### src/rtl/pp_package.sv
// Packet-path shared types: stream widths and serializer word/state types.
package pp_package;

  localparam int TDATA_WIDTH = 32;
  localparam int TKEEP_WIDTH = TDATA_WIDTH / 8;
  localparam int SER_DEPTH   = 4;
  localparam int SER_CNT_W   = $clog2(SER_DEPTH + 1);

  typedef enum logic {
    SER_IDLE,
    SER_SEND
  } ser_state_t;

  typedef struct packed {
    logic [TDATA_WIDTH*SER_DEPTH-1:0] data;
    logic [SER_CNT_W-1:0]             beats;
    logic                             last;
    logic [TKEEP_WIDTH-1:0]           keep;
  } ser_word_t;

endpackage

### src/rtl/beat_serializer.sv
// Wide word to AXI4-Stream beat serializer, lowest slice first.
// Optional BEAT_SER_PREFETCH_EN adds a holding register for bubble-free words.
module beat_serializer
  import pp_package::*;
#(
  parameter int DEPTH = SER_DEPTH
) (
  input  logic                         clk,
  input  logic                         rst,
  input  logic                         in_valid,
  output logic                         in_ready,
  input  logic [TDATA_WIDTH*DEPTH-1:0] in_data,
  input  logic [$clog2(DEPTH+1)-1:0]   in_beats,
  input  logic                         in_last,
  input  logic [TKEEP_WIDTH-1:0]       in_keep,
  output logic [TDATA_WIDTH-1:0]       m_axis_tdata,
  output logic                         m_axis_tvalid,
  input  logic                         m_axis_tready,
  output logic                         m_axis_tlast,
  output logic [TKEEP_WIDTH-1:0]       m_axis_tkeep,
  output logic                         busy
);

  localparam int CNT_W = $clog2(DEPTH + 1);

  ser_state_t state, nxt_state;
  ser_word_t  cur, nxt_cur, word_in;
  logic [CNT_W-1:0] idx, nxt_idx;
  logic acc, fire, final_beat, hold_vld;
  logic nxt_last;

  always_comb begin
    word_in       = '0;
    word_in.data  = in_data;
    word_in.beats = in_beats;
    if (in_beats == '0 || int'(in_beats) > DEPTH)
      word_in.beats = CNT_W'(DEPTH);
    word_in.last  = in_last;
    word_in.keep  = in_keep;
  end

  assign acc        = in_valid & in_ready;
  assign fire       = (state == SER_SEND) & m_axis_tready;
  assign final_beat = (idx == cur.beats - CNT_W'(1));
  assign m_axis_tvalid = (state == SER_SEND);

`ifdef BEAT_SER_PREFETCH_EN
  ser_word_t hold, nxt_hold;
  logic      nxt_hvld;

  assign in_ready = ~hold_vld;

  // A word arriving on the final-beat edge bypasses the holding register.
  always_comb begin
    nxt_hold = hold;
    nxt_hvld = hold_vld;
    if (fire && final_beat && hold_vld)
      nxt_hvld = 1'b0;
    if (acc && state == SER_SEND && !(fire && final_beat)) begin
      nxt_hold = word_in;
      nxt_hvld = 1'b1;
    end
  end

  always_ff @(posedge clk) begin
    if (!rst) begin
      hold     <= '0;
      hold_vld <= 1'b0;
    end else begin
      hold     <= nxt_hold;
      hold_vld <= nxt_hvld;
    end
  end
`else
  assign hold_vld = 1'b0;
  assign in_ready = (state == SER_IDLE);
`endif

  assign busy = (state != SER_IDLE) | hold_vld;

  always_comb begin
    nxt_state = state;
    nxt_idx   = idx;
    nxt_cur   = cur;
    unique case (state)
      SER_IDLE: begin
        if (acc) begin
          nxt_cur   = word_in;
          nxt_idx   = '0;
          nxt_state = SER_SEND;
        end
      end
      SER_SEND: begin
        if (fire) begin
          if (!final_beat) begin
            nxt_idx = idx + CNT_W'(1);
          end else begin
`ifdef BEAT_SER_PREFETCH_EN
            if (hold_vld) begin
              nxt_cur = hold;
              nxt_idx = '0;
            end else if (acc) begin
              nxt_cur = word_in;
              nxt_idx = '0;
            end else begin
              nxt_state = SER_IDLE;
            end
`else
            nxt_state = SER_IDLE;
`endif
          end
        end
      end
      default: nxt_state = SER_IDLE;
    endcase
  end

  // Output beat is computed from the next word/index so it is registered.
  assign nxt_last = nxt_cur.last && (nxt_idx == nxt_cur.beats - CNT_W'(1));

  always_ff @(posedge clk) begin
    if (!rst) begin
      state        <= SER_IDLE;
      idx          <= '0;
      cur          <= '0;
      m_axis_tdata <= '0;
      m_axis_tlast <= 1'b0;
      m_axis_tkeep <= '0;
    end else begin
      state <= nxt_state;
      idx   <= nxt_idx;
      cur   <= nxt_cur;
      if (nxt_state == SER_SEND) begin
        m_axis_tdata <= nxt_cur.data[int'(nxt_idx)*TDATA_WIDTH +: TDATA_WIDTH];
        m_axis_tlast <= nxt_last;
        m_axis_tkeep <= nxt_last ? nxt_cur.keep : '1;
      end else begin
        m_axis_tdata <= '0;
        m_axis_tlast <= 1'b0;
        m_axis_tkeep <= '0;
      end
    end
  end

endmodule

### config.mk
export PLATFORM = ihp-sg13g2
export DESIGN_NAME = beat_serializer
export DESIGN_NICKNAME = d
export VERILOG_FILES = /design/src/rtl/pp_package.sv /design/src/rtl/beat_serializer.sv
export SDC_FILE = /design/constraint.sdc
export NUM_CORES = 1
export LEC_CHECK = 0
export BUFFER_PORTS_ARGS = -buffer_cell sg13g2_buf_2
export CAP_MARGIN = 10
export CORE_MARGIN = 18
export CORE_UTILIZATION = 50
export DETAILED_ROUTE_END_ITERATION = 10
export PLACE_DENSITY = 0.83
export SYNTH_ARGS = -nofsm -noshare
export SYNTH_HDL_FRONTEND = slang
export SYNTH_SLANG_ARGS = --single-unit
### constraint.sdc
create_clock -name clk -period 1.89 [get_ports clk]
set_input_delay 0.567 -clock clk [delete_from_list [all_inputs] [get_ports clk]]
set_output_delay 0.567 -clock clk [all_outputs]
set_load 0.005 [all_outputs]
Yosys cells after proc, flatten, opt, wreduce, memory -nomap -nowiden
Index checks and enable logic that the tools add are counted.
{"block": "totals", "input_bits": 140, "regBits": 177, "wordCells": 35, "out_inout_bits": 40}
{"block": "classes", "n_lt_le_gt_ge": 1, "eq_ne": 2, "reduce_logical": 4, "mux": 12, "shifts": 1, "bitwise": 3, "add_sub_neg": 3}
{"op": "136-bit 2-to-1 mux", "n": 2}
{"op": "128-bit by 9-bit variable part select with 32-bit output", "n": 1}
{"op": "3-bit 2-to-1 mux", "n": 4}
{"op": "3-bit == test", "n": 2}
{"op": "3-bit one-hot mux with 2 select lines", "n": 1}
{"op": "3-bit by 1-bit subtractor with 3-bit output, second input constant", "n": 2}
{"op": "4-bit 2-to-1 mux", "n": 1}
{"op": "3-bit by 1-bit adder with 3-bit output, second input constant", "n": 1}
{"op": "3-bit > comparator, second input constant", "n": 1}
{"op": "3-bit zero test", "n": 1}
{"op": "1-bit 2-to-1 mux", "n": 3}
{"op": "1-bit bitwise AND", "n": 2}
{"op": "1-bit one-hot mux with 2 select lines", "n": 1}
{"op": "2-bit AND reduction", "n": 1}
{"op": "1-bit logical AND", "n": 1}
{"op": "1-bit logical OR", "n": 1}
{"op": "1-bit NOT", "n": 1}

Logic depth before layout (Yosys ltp)
Gate-level depths: netlist (run 1).
{"block": "logic_depth", "ltp_word": 9, "depth_mapped": 12, "depth_no_buf": 7}

Worst setup path before layout (run 1)
Ideal clock, no wire load.
{"block": "synth_timing", "path_kind": "input -> register", "start": "input port m_axis_tready", "end": "register m_axis_tdata[10]", "arrival_time_ns": 1.655, "slack_ns": 0.117, "required_ns": 1.773, "path_stages": 11, "n_path_buf": 4, "setup_time_ns": 0.117, "path_cell_list": "and2_1 buf_1 inv_1 or4_1 buf_4 nand2b_1 a21o_1 buf_2 buf_2 a221oi_1 a21o_1"}
{"block": "synth_via", "elab_chain_len": 4, "elab_cells_between_ends": 7, "cone_classes": "shift: 1; mux: 4; bitwise: 1; reduce/logical: 1"}
{"item": "start, declared", "line": "beat_serializer.sv:18", "text": "input logic m_axis_tready,"}
{"item": "1-bit bitwise AND *", "line": "beat_serializer.sv:43", "text": "assign fire = (state == SER_SEND) & m_axis_tready;"}
{"item": "3-bit 2-to-1 mux or 1-bit 2-to-1 mux (tied branches)", "line": "beat_serializer.sv:94", "text": "if (fire) begin"}
{"item": "3-bit one-hot mux with 2 select lines or 1-bit one-hot mux with 2 select lines (tied branches)", "line": "beat_serializer.sv:85", "text": "unique case (state)"}
{"item": "128-bit by 9-bit variable part select with 32-bit output or 2-bit AND reduction (tied branches)"}
{"item": "end signal, assigned", "line": "beat_serializer.sv:134", "text": "m_axis_tdata <= nxt_cur.data[int'(nxt_idx)*TDATA_WIDTH +: TDATA_WIDTH];"}
{"item": "end, declared", "line": "beat_serializer.sv:16", "text": "output logic [TDATA_WIDTH-1:0] m_axis_tdata,"}
Every way passes the cells marked *; elsewhere a longest branch is shown, timed or not.
A chain may end at the register's enable or synchronous reset.

Worst setup path in the final report (run 1)
{"block": "layout_timing", "start": "register cur[7] in the netlist's numbering", "end": "register m_axis_tdata[3]"}
{"block": "layout_via", "elab_chain_len": 6, "elab_cells_between_ends": 10, "cone_classes": "add/sub: 1; eq/ne: 1; shift: 1; mux: 6; reduce/logical: 1"}
{"item": "start, declared", "line": "beat_serializer.sv:27", "text": "ser_word_t cur, nxt_cur, word_in;"}
{"item": "start signal, assigned", "line": "beat_serializer.sv:132", "text": "cur <= nxt_cur;"}
{"item": "3-bit by 1-bit subtractor with 3-bit output *", "line": "beat_serializer.sv:44", "text": "assign final_beat = (idx == cur.beats - CNT_W'(1));"}
{"item": "3-bit == test *", "line": "beat_serializer.sv:44"}
{"item": "3-bit 2-to-1 mux or 1-bit 2-to-1 mux (tied branches)", "line": "beat_serializer.sv:95", "text": "if (!final_beat) begin"}
{"item": "3-bit 2-to-1 mux or 1-bit 2-to-1 mux (tied branches)", "line": "beat_serializer.sv:94"}
{"item": "3-bit one-hot mux with 2 select lines or 1-bit one-hot mux with 2 select lines (tied branches)", "line": "beat_serializer.sv:85"}
{"item": "128-bit by 9-bit variable part select with 32-bit output or 2-bit AND reduction (tied branches)"}
Marks and branches as above.

==> results of run 1 <==
[metal layers]
metal / wire [um] / part of all wire / vias to the layer above / GRT usage
Metal5: 20 / 0.00053 / - / 0
Metal4: 1760 / 0.046 / 2 / 0.00161
Metal3: 15300 / 0.40 / 277 / 0.145
Metal2: 20900 / 0.55 / 3737 / 0.275
Metal1: - / - / 4497 / -
[cell families (layout without fill, tap and decap cells)]
family / count (synthesis) / in the layout / share of synthesized area
muxes: 69 / 69 / 0.0723
other: 1 / 177 / 0.000419
buffers and inverters: 168 / 475 / 0.0701
xor gates and xnor gates: 4 / 4 / 0.00335
AOI/OAI and AO/OA: 278 / 278 / 0.174
DFF: 177 / 177 / 0.500
and+or+nand+nor: 354 / 354 / 0.180
[worst max-delay path, delay by kind of cell (launching register included)]
family          cells  cell delay [ns]
simple gates        1             0.16
compound gates      4             0.67
buf+inv             3             0.46
xor+xnor            1             0.15
flops               1             0.21
[stage by stage]
step	setup WS [ns]	hold WS [ns]
2_1_floorplan	0.117	0.297
3_3_place_gp	-0.0237	0.316
3_5_place_dp	-0.0380	0.314
4_1_cts	0.0980	0.322
5_1_grt	0.0200	0.339
6_report	0.123	0.321
[cells in the final DEF (no fill, tap or decap), types with 3 or more instances in the layout]
master / synthesis / final
buf_2: 10 / 193
tiehi: 1 / 177
dfrbpq_1: 177 / 176
o21ai_1: 162 / 162
and2_1: 138 / 138
buf_1: 76 / 135
inv_1: 73 / 88
mux2_1: 68 / 68
nand2_1: 67 / 67
a221oi_1: 65 / 65
or2_1: 64 / 64
nand2b_1: 39 / 39
buf_8: 5 / 38
a21o_1: 35 / 35
buf_16: 0 / 16
a21oi_1: 14 / 14
nor3_1: 13 / 13
nor2b_1: 10 / 10
nor2_1: 8 / 8
buf_4: 4 / 5
nor4_1: 4 / 4
and3_1: 3 / 3
[Yosys cell counts]
master / instances
or2_1: 64
xnor2_1: 2
buf_8: 5
a221oi_1: 65
nor4_1: 4
mux2_2: 1
inv_1: 73
and2_1: 138
o21ai_1: 162
and4_1: 2
nand2_1: 67
nand3b_1: 1
buf_4: 4
nand4_1: 2
nor2b_1: 10
or4_1: 1
a21oi_1: 14
mux2_1: 68
buf_2: 10
a21oi_2: 2
and3_1: 3
a21o_1: 35
buf_1: 76
nor3_1: 13
nand2b_1: 39
nor2_1: 8
dfrbpq_1: 177
xor2_1: 2
nand3_1: 2
tiehi: 1
[flip-flops by register name, summed over array words and instances, names as in the netlist]
signal         flops
idx                3
m_axis_tvalid      1
cur              136
m_axis_tkeep       4
m_axis_tdata      32
m_axis_tlast       1
[what timing repair did]
item | 4_1_cts | 5_1_grt
setup buffers | 2 | 2
setup endpoints to repair | 15 | 7
gates resized for setup | 0 | 3
pin swaps | 1 | 2
[power by group]
group	switching [uW]	internal [uW]
registers	87.3	5350
clock network	1220	2530
logic	505	493
[how the worst max path moves through the flow]
stage | end | depth (start not counted)
2_1_floorplan | m_axis_tdata[10]$_SDFF_PN0_ | 11
3_3_place_gp | m_axis_tdata[5]$_SDFF_PN0_ | 10
3_5_place_dp | m_axis_tdata[5]$_SDFF_PN0_ | 9
4_1_cts | m_axis_tdata[3]$_SDFF_PN0_ | 9
5_1_grt | m_axis_tdata[3]$_SDFF_PN0_ | 9
6_report | m_axis_tdata[3]$_SDFF_PN0_ | 9
[area by class of cell]
cell class              instances  area [sq um]
fillers                      1729         12100
flip-flops and latches        177          8670
multi-input cells             705          7440
repair buffers                338          2920
clock buffers                  49          1500
tie cells                     177          1280
inverters                      73           397
clock inverters                15          81.6
==> qor.txt, run 1 <==
Setup TNS - 0 ns
CP Data Arrival Time - 2.02 ns
Post-Synthesis Cells - 1051
ratio of cells with drive above 1 in the final layout - 0.167
GRT overflow - 0
total CTS buffers - 49
DR vias - 8513
die area - 49400 sq um
CP max stage cell - a221oi_1
number of max-cap violations - 0
cts hold-fix bufs - 0
failing checks - max-fanout violations
Tot Pwr - 10200 uW
clk slew on worst S/H paths - 0.03 ns
drt wl/cell - 24.7 um
port bufs - 179
first-pass GRT wire length - 58000 um
largest net degree at the start of global routing - 17
pins over their fanout limit - 1
worst hold stages - 2
NumNets Final - 1661
Crit path required time - 2.15 ns
top-area cell type share of the netlist area - 0.500
Worst R2R Start - cur[7]$_SDFF_PN0_
Pleak - 0.898 uW
max-slew headroom at the worst pin - 0.885
Core Util, Final - 0.648
CTS Sinks - 177
core area - 34400 sq um
FMAX - 566 MHz
1st-pass router iterations - 4
area delta synth->final - 28.7%
pwr/cell area - 457 nW/um^2
hold_sp - cur[2]$_SDFF_PN0_
Worst setup SP type - flip-flop
DP HPWL - 30500 um
I/O Pins - 180
clk root buf - buf_8
max-slew violations - 0
synth unique cells - 30
CP max FO - 8
synthesized flop and latch total - 177
reg2reg end - m_axis_tdata[3]$_SDFF_PN0_
Final min period - 1.77 ns
status - finished, violations left
CTS tree - built
Yosys top cell by area - dfrbpq_1
top post-synthesis cells by area - dfrbpq_1 (50%), o21ai_1 (8.5%), and2_1 (7.2%), mux2_1 (7.1%), a221oi_1 (5.4%)
critical path type - reg -> reg
number of global-route vias before repair - 8488
crit-path cells - xnor2_1, nor4_1, a221oi_1, buf_2, a221oi_1, buf_8, buf_1, a221oi_1, a21o_1
Initial Util - 0.504
Placed Instance Area - 20700 sq um
Crit. End Element - flip-flop
RSZ-0062 raised after global routing - false
routed vias/inst - 5.55
Cell Area, Synth - 17300 sq um
Starting DRT DRC Count - 644
Die Ht - 222 um
tap cell count - 0
most used cell, CP - a221oi_1
Fin. Hold Viols - 0
drt drc - 0
final cell count without fillers - 1534
Critical Path Source - cur[7]$_SDFF_PN0_
WHS Endpoint - cur[2]$_SDFF_PN0_
clk buf depth - 3
Clk Latency, worst-skew pair - 0.37 ns
Post-DRT Antenna Nets - 0
Yosys warnings - 1
worst vdd ir - 16.6 mV
Die Wd - 222 um
RePlAce Congestion - 0.540
Design Area, Final - 22300 sq um
Worst-Margin Slew - 0.289 ns
DRT Wirelength - 38000 um
Avg Synthesized Cell Area - 16.5 sq um
Worst path max stage delay - 0.28 ns
H-tree depth - 5
DP Cell Count - 1466
cell row count - 49
Worst R2R Path Depth - 9
skew final - 0.00450 ns
Final Setup Violations - 0
GRT Overall Usage - 0.102
# diodes - 0
post-synthesis sequential area ratio - 0.500
crit share post-route - 0.935
class of the worst hold path - reg -> reg
flop-to-flop setup slack - 0.12 ns
initial antenna violation count - 0
Note: power is estimated with default switching activity, not from simulation.
==> run 2: changes to the inputs <==
--- a/config.mk
+++ b/config.mk
@@ -10,6 +10,7 @@
 export CORE_MARGIN = 18
 export CORE_UTILIZATION = 50
 export DETAILED_ROUTE_END_ITERATION = 10
+export MAX_ROUTING_LAYER = Metal4
 export PLACE_DENSITY = 0.83
 export SYNTH_ARGS = -nofsm -noshare
 export SYNTH_HDL_FRONTEND = slang
==> qor.txt, run 2 (synthesis results as in run 1) <==
Crit path required time - 2.15 ns
pre-CTS setup slack - -0.0380 ns
1st-pass router iterations - 5
NumNets Final - 1661
Largest regs - cur: 136 flops, m_axis_tdata: 32 flops, m_axis_tkeep: 4 flops
skew final - 0.00419 ns
largest net degree at the start of global routing - 17
CTS tree - built
area delta synth->final - 28.7%
pwr/cell area - 457 nW/um^2
clk slew on worst S/H paths - 0.03 ns
class of the worst hold path - reg -> reg
CTS Sinks - 177
Post-DRT Antenna Nets - 0
final cell count without fillers - 1534
max-slew violations - 0
RSZ-0062 raised after global routing - false
GRT overflow - 0
FMAX - 569 MHz
minimum hold slack - 0.322 ns
# diodes - 0
DR vias - 8506
clk buf depth - 3
crit-path cells - xnor2_1, nor4_1, a221oi_1, buf_2, a221oi_1, buf_8, buf_1, a221oi_1, a21o_1
Core Util, Final - 0.648
crit share post-route - 0.930
tap cell count - 0
Worst-Margin Slew - 0.291 ns
H-tree depth - 5
die area - 49400 sq um
Largest Register - cur
clk root buf - buf_8
Die Ht - 222 um
worst vdd ir - 16.6 mV
CP max stage cell - a221oi_1
Starting DRT DRC Count - 611
DP Cell Count - 1466
port bufs - 179
total CTS buffers - 49
Clk Latency, worst-skew pair - 0.37 ns
Fin. Hold Viols - 0
initial antenna violation count - 0
DRT Wirelength - 38000 um
CP Data Arrival Time - 2.01 ns
critical path type - reg -> reg
pins over their fanout limit - 1
Final min period - 1.76 ns
Pleak - 0.898 uW
Final Setup Violations - 0
commonest cells after routing, fill and taps aside - buf_2 (193), tiehi (177), dfrbpq_1 (176), o21ai_1 (162), and2_1 (138)
first-pass GRT wire length - 58200 um
routed vias/inst - 5.54
Worst setup SP type - flip-flop
most used cell, CP - a221oi_1
Die Wd - 222 um
RePlAce Congestion - 0.677
post-route setup slack - 0.132 ns
CP max FO - 8
Worst path max stage delay - 0.27 ns
drt drc - 0
failing checks - max-fanout violations
core area - 34400 sq um
number of max-cap violations - 0
I/O Pins - 180
Initial Util - 0.504
ratio of cells with drive above 1 in the final layout - 0.167
Tot Pwr - 10200 uW
status - finished, violations left
max reg flops - 136
DP HPWL - 30500 um
drt wl/cell - 24.8 um
Crit. End Element - flip-flop
number of global-route vias before repair - 8519
cell row count - 49
GRT Overall Usage - 0.141
most common cell after layout, fill and taps aside - buf_2
max-slew headroom at the worst pin - 0.884
cts hold-fix bufs - 0
run 2: through the flow:
step                      instance area (sq um)  setup TNS, ns
after floorplan                           18600              0
after global placement                    20700        -0.0343
after detailed placement                  20700         -0.180
after CTS                                 22300              0
after global routing                      22300              0
final                                     22300              0
run 2: metal layers:
layer,wire [um],track usage,up-vias,part of all wire
Metal3,15400,0.145,247,0.40
Metal4,1480,0.00161,0,0.039
Metal2,21100,0.276,3762,0.56
Metal1,-,-,4497,-
Metal5,0,-,-,0
run 2: critical path, delay by kind of cell (launching register included):
kind / cells / cell delay, ns
AOI/OAI and AO/OA: 4 / 0.65
xor gates and xnor gates: 1 / 0.15
buffers and inverters: 3 / 0.45
DFF: 1 / 0.21
and+or+nand+nor: 1 / 0.16
run 2: final timing paths:
check                           slack [ns]              start                          to  depth (start not counted)
worst min register to register        0.32  cur[2]$_SDFF_PN0_           cur[2]$_SDFF_PN0_                          2
worst max register to register        0.13  cur[7]$_SDFF_PN0_  m_axis_tdata[3]$_SDFF_PN0_                          9
worst min-delay path                  0.32  cur[2]$_SDFF_PN0_           cur[2]$_SDFF_PN0_                          2
worst max-delay path                  0.13  cur[7]$_SDFF_PN0_  m_axis_tdata[3]$_SDFF_PN0_                          9
run 2: repair_timing:
| item | in CTS | in global routing |
|---|---|---|
| pin swaps | 1 | 3 |
| gates resized for setup | 0 | 3 |
| setup buffers | 2 | 2 |
| hold endpoints to repair | 0 | 0 |
| setup endpoints to repair | 15 | 6 |
run 2: layout make-up:
class,count,area (sq um)
Fill cell,1729,12100
Sequential cell,177,8670
Multi-Input combinational cell,705,7440
Timing Repair Buffer,338,2920
Clock buffer,49,1500
Tie cell,177,1280
Inverter,73,397
Clock inverter,15,81.6
run 2: where the power goes:
group | switching [uW] | internal (uW)
sequential | 88.6 | 5350
clock | 1220 | 2530
combinational | 506 | 493
total | 1820 | 8380
==> run 3: changes to the inputs <==
--- a/config.mk
+++ b/config.mk
@@ -8,10 +8,10 @@
 export BUFFER_PORTS_ARGS = -buffer_cell sg13g2_buf_2
 export CAP_MARGIN = 10
 export CORE_MARGIN = 18
-export CORE_UTILIZATION = 50
+export CORE_UTILIZATION = 55
 export DETAILED_ROUTE_END_ITERATION = 10
 export MAX_ROUTING_LAYER = Metal4
-export PLACE_DENSITY = 0.83
+export PLACE_DENSITY = 0.89
 export SYNTH_ARGS = -nofsm -noshare
 export SYNTH_HDL_FRONTEND = slang
 export SYNTH_SLANG_ARGS = --single-unit
==> qor.txt, run 3 (synthesis results as in run 1) <==
RePlAce Congestion - 0.683
Fin. Hold Viols - 0
initial antenna violation count - 0
max-slew violations - 0
GRT overflow - 0
RSZ-0062 raised after global routing - false
I/O Pins - 180
routed wl Metal4 - 2280 um
Worst path max stage delay - 0.32 ns
Worst R2R Start - cur[7]$_SDFF_PN0_
largest net degree at the start of global routing - 17
Worst setup SP type - flip-flop
Die Wd - 214 um
status - finished, violations left
class of the worst hold path - reg -> reg
minimum hold slack - 0.325 ns
hold_sp - cur[3]$_SDFF_PN0_
Crit. End Element - flip-flop
1st-pass router iterations - 5
drt wl/cell - 25.9 um
cell row count - 46
crit-path cells - xnor2_1, nor4_1, a221oi_1, buf_2, and2_1, mux2_2, buf_4, a221oi_1, a21o_1
Largest Register - cur
WL Metal2 - 22400 um
worst hold stages - 2
reg2reg end - m_axis_tdata[6]$_SDFF_PN0_
Final min period - 1.81 ns
NumNets Final - 1664
pwr/cell area - 459 nW/um^2
CP max stage cell - a221oi_1
Metal3 WL - 15200 um
Initial Util - 0.563
failing checks - max-fanout violations
FMAX - 552 MHz
tap cell count - 0
first-pass GRT wire length - 60500 um
H-tree depth - 5
Critical Path Source - cur[7]$_SDFF_PN0_
pins over their fanout limit - 1
Clk Latency, worst-skew pair - 0.37 ns
area of the multi-input gates - 7440 sq um
Largest regs - cur: 136 flops, m_axis_tdata: 32 flops, m_axis_tkeep: 4 flops
Crit path required time - 2.14 ns
Die Ht - 214 um
skew final - 0.00445 ns
clk root buf - buf_8
CTS Sinks - 177
max reg flops - 136
worst vdd ir - 12.5 mV
clk slew on worst S/H paths - 0.03 ns
DRT Wirelength - 39900 um
drt drc - 0
Seq. cell area - 8670 sq um
commonest cells after routing, fill and taps aside - buf_2 (198), dfrbpq_1 (177), tiehi (177), o21ai_1 (162)
Starting DRT DRC Count - 801
CP top delay family - compound AO/OA/AOI/OAI gates
max-slew headroom at the worst pin - 0.868
# fillers - 1379
clk buf depth - 3
die area - 45600 sq um
Worst-Margin Slew - 0.332 ns
Setup TNS - 0 ns
WHS Endpoint - cur[3]$_SDFF_PN0_
routed vias/inst - 5.64
number of max-cap violations - 0
total CTS buffers - 49
flop-to-flop setup slack - 0.08 ns
Pleak - 0.690 uW
Post-DRT Antenna Nets - 0
CP Data Arrival Time - 2.06 ns
GRT Overall Usage - 0.160
# diodes - 0
Final Setup Violations - 0
area delta synth->final - 28.5%
ratio of cells with drive above 1 in the final layout - 0.167
critical path type - reg -> reg
most common cell after layout, fill and taps aside - buf_2
CP max FO - 8
Crit path buffers/inverters - 2
CTS tree - built
DR vias - 8662
number of global-route vias before repair - 8699
port bufs - 179
most used cell, CP - a221oi_1
uppermost layer routed - Metal4
DP HPWL - 31700 um
Worst R2R Path Depth - 9
crit share post-route - 0.958
core area - 30800 sq um
## run 3: changes by cell type in the layout (fill, tap and decap cells not counted), sizes merged
cell	before	now
buf	387	390
## run 3: timing repair
item | in CTS | in global routing
setup buffers | 0 | 1
setup endpoints to repair | 0 | 36
gates resized for setup | 0 | 8
hold buffers | 0 | 0
## run 3: worst reg2reg max path, stage delays in order, from the launching register on
cell and delay (ns):
dfrbpq_1 0.21, xnor2_1 0.16, nor4_1 0.18, a221oi_1 0.08
buf_2 0.12, and2_1 0.09, mux2_2 0.21, buf_4 0.13
a221oi_1 0.32, a21o_1 0.19
## run 3: routing by layer
layer   up-vias  GRT usage
Metal1     4503          -
Metal2     3829      0.315
Metal3      330      0.156
Metal4        0     0.0104
Metal5        -          -
## run 3: worst max-delay path by stage
| stage | endpoint | slack (ns) | cells after the start |
|---|---|---|---|
| 3_5_place_dp | cur[11]$_SDFF_PN0_ | -0.24 | 12 |
| 5_1_grt | m_axis_tdata[6]$_SDFF_PN0_ | 0.01 | 9 |
| 4_1_cts | m_axis_tdata[6]$_SDFF_PN0_ | 0.007 | 8 |
| 3_3_place_gp | m_axis_tdata[27]$_SDFF_PN0_ | 0.0005 | 9 |
| 2_1_floorplan | m_axis_tdata[10]$_SDFF_PN0_ | 0.12 | 11 |
| 6_report | m_axis_tdata[6]$_SDFF_PN0_ | 0.08 | 9 |
## run 3: cell type report
type | instances | area share
Multi-Input combinational cell | 705 | 0.334
Tie cell | 177 | 0.0577
Sequential cell | 177 | 0.389
Timing Repair Buffer | 341 | 0.130
Inverter | 73 | 0.0178
Clock buffer | 49 | 0.0675
Clock inverter | 15 | 0.00367
## run 3: power by group
group / internal, uW / switching, uW
logic: 490 / 543
clock network: 2530 / 1220
registers: 5350 / 86.7
total: 8380 / 1850
## run 3: stage by stage
step                      cell area [sq um]  setup slack [ns]  instances  utilization  power (uW)
after floorplan                       18600             0.117       1227            -        6080
after global placement                20600          0.000482       1470        0.670        6440
after detailed placement              20700            -0.244       1472        0.671        6490
after CTS                             22200           0.00651       1536        0.722       10200
after global routing                  22300            0.0123       1537        0.723       10500
final                                 22300            0.0794       1537        0.723       10200
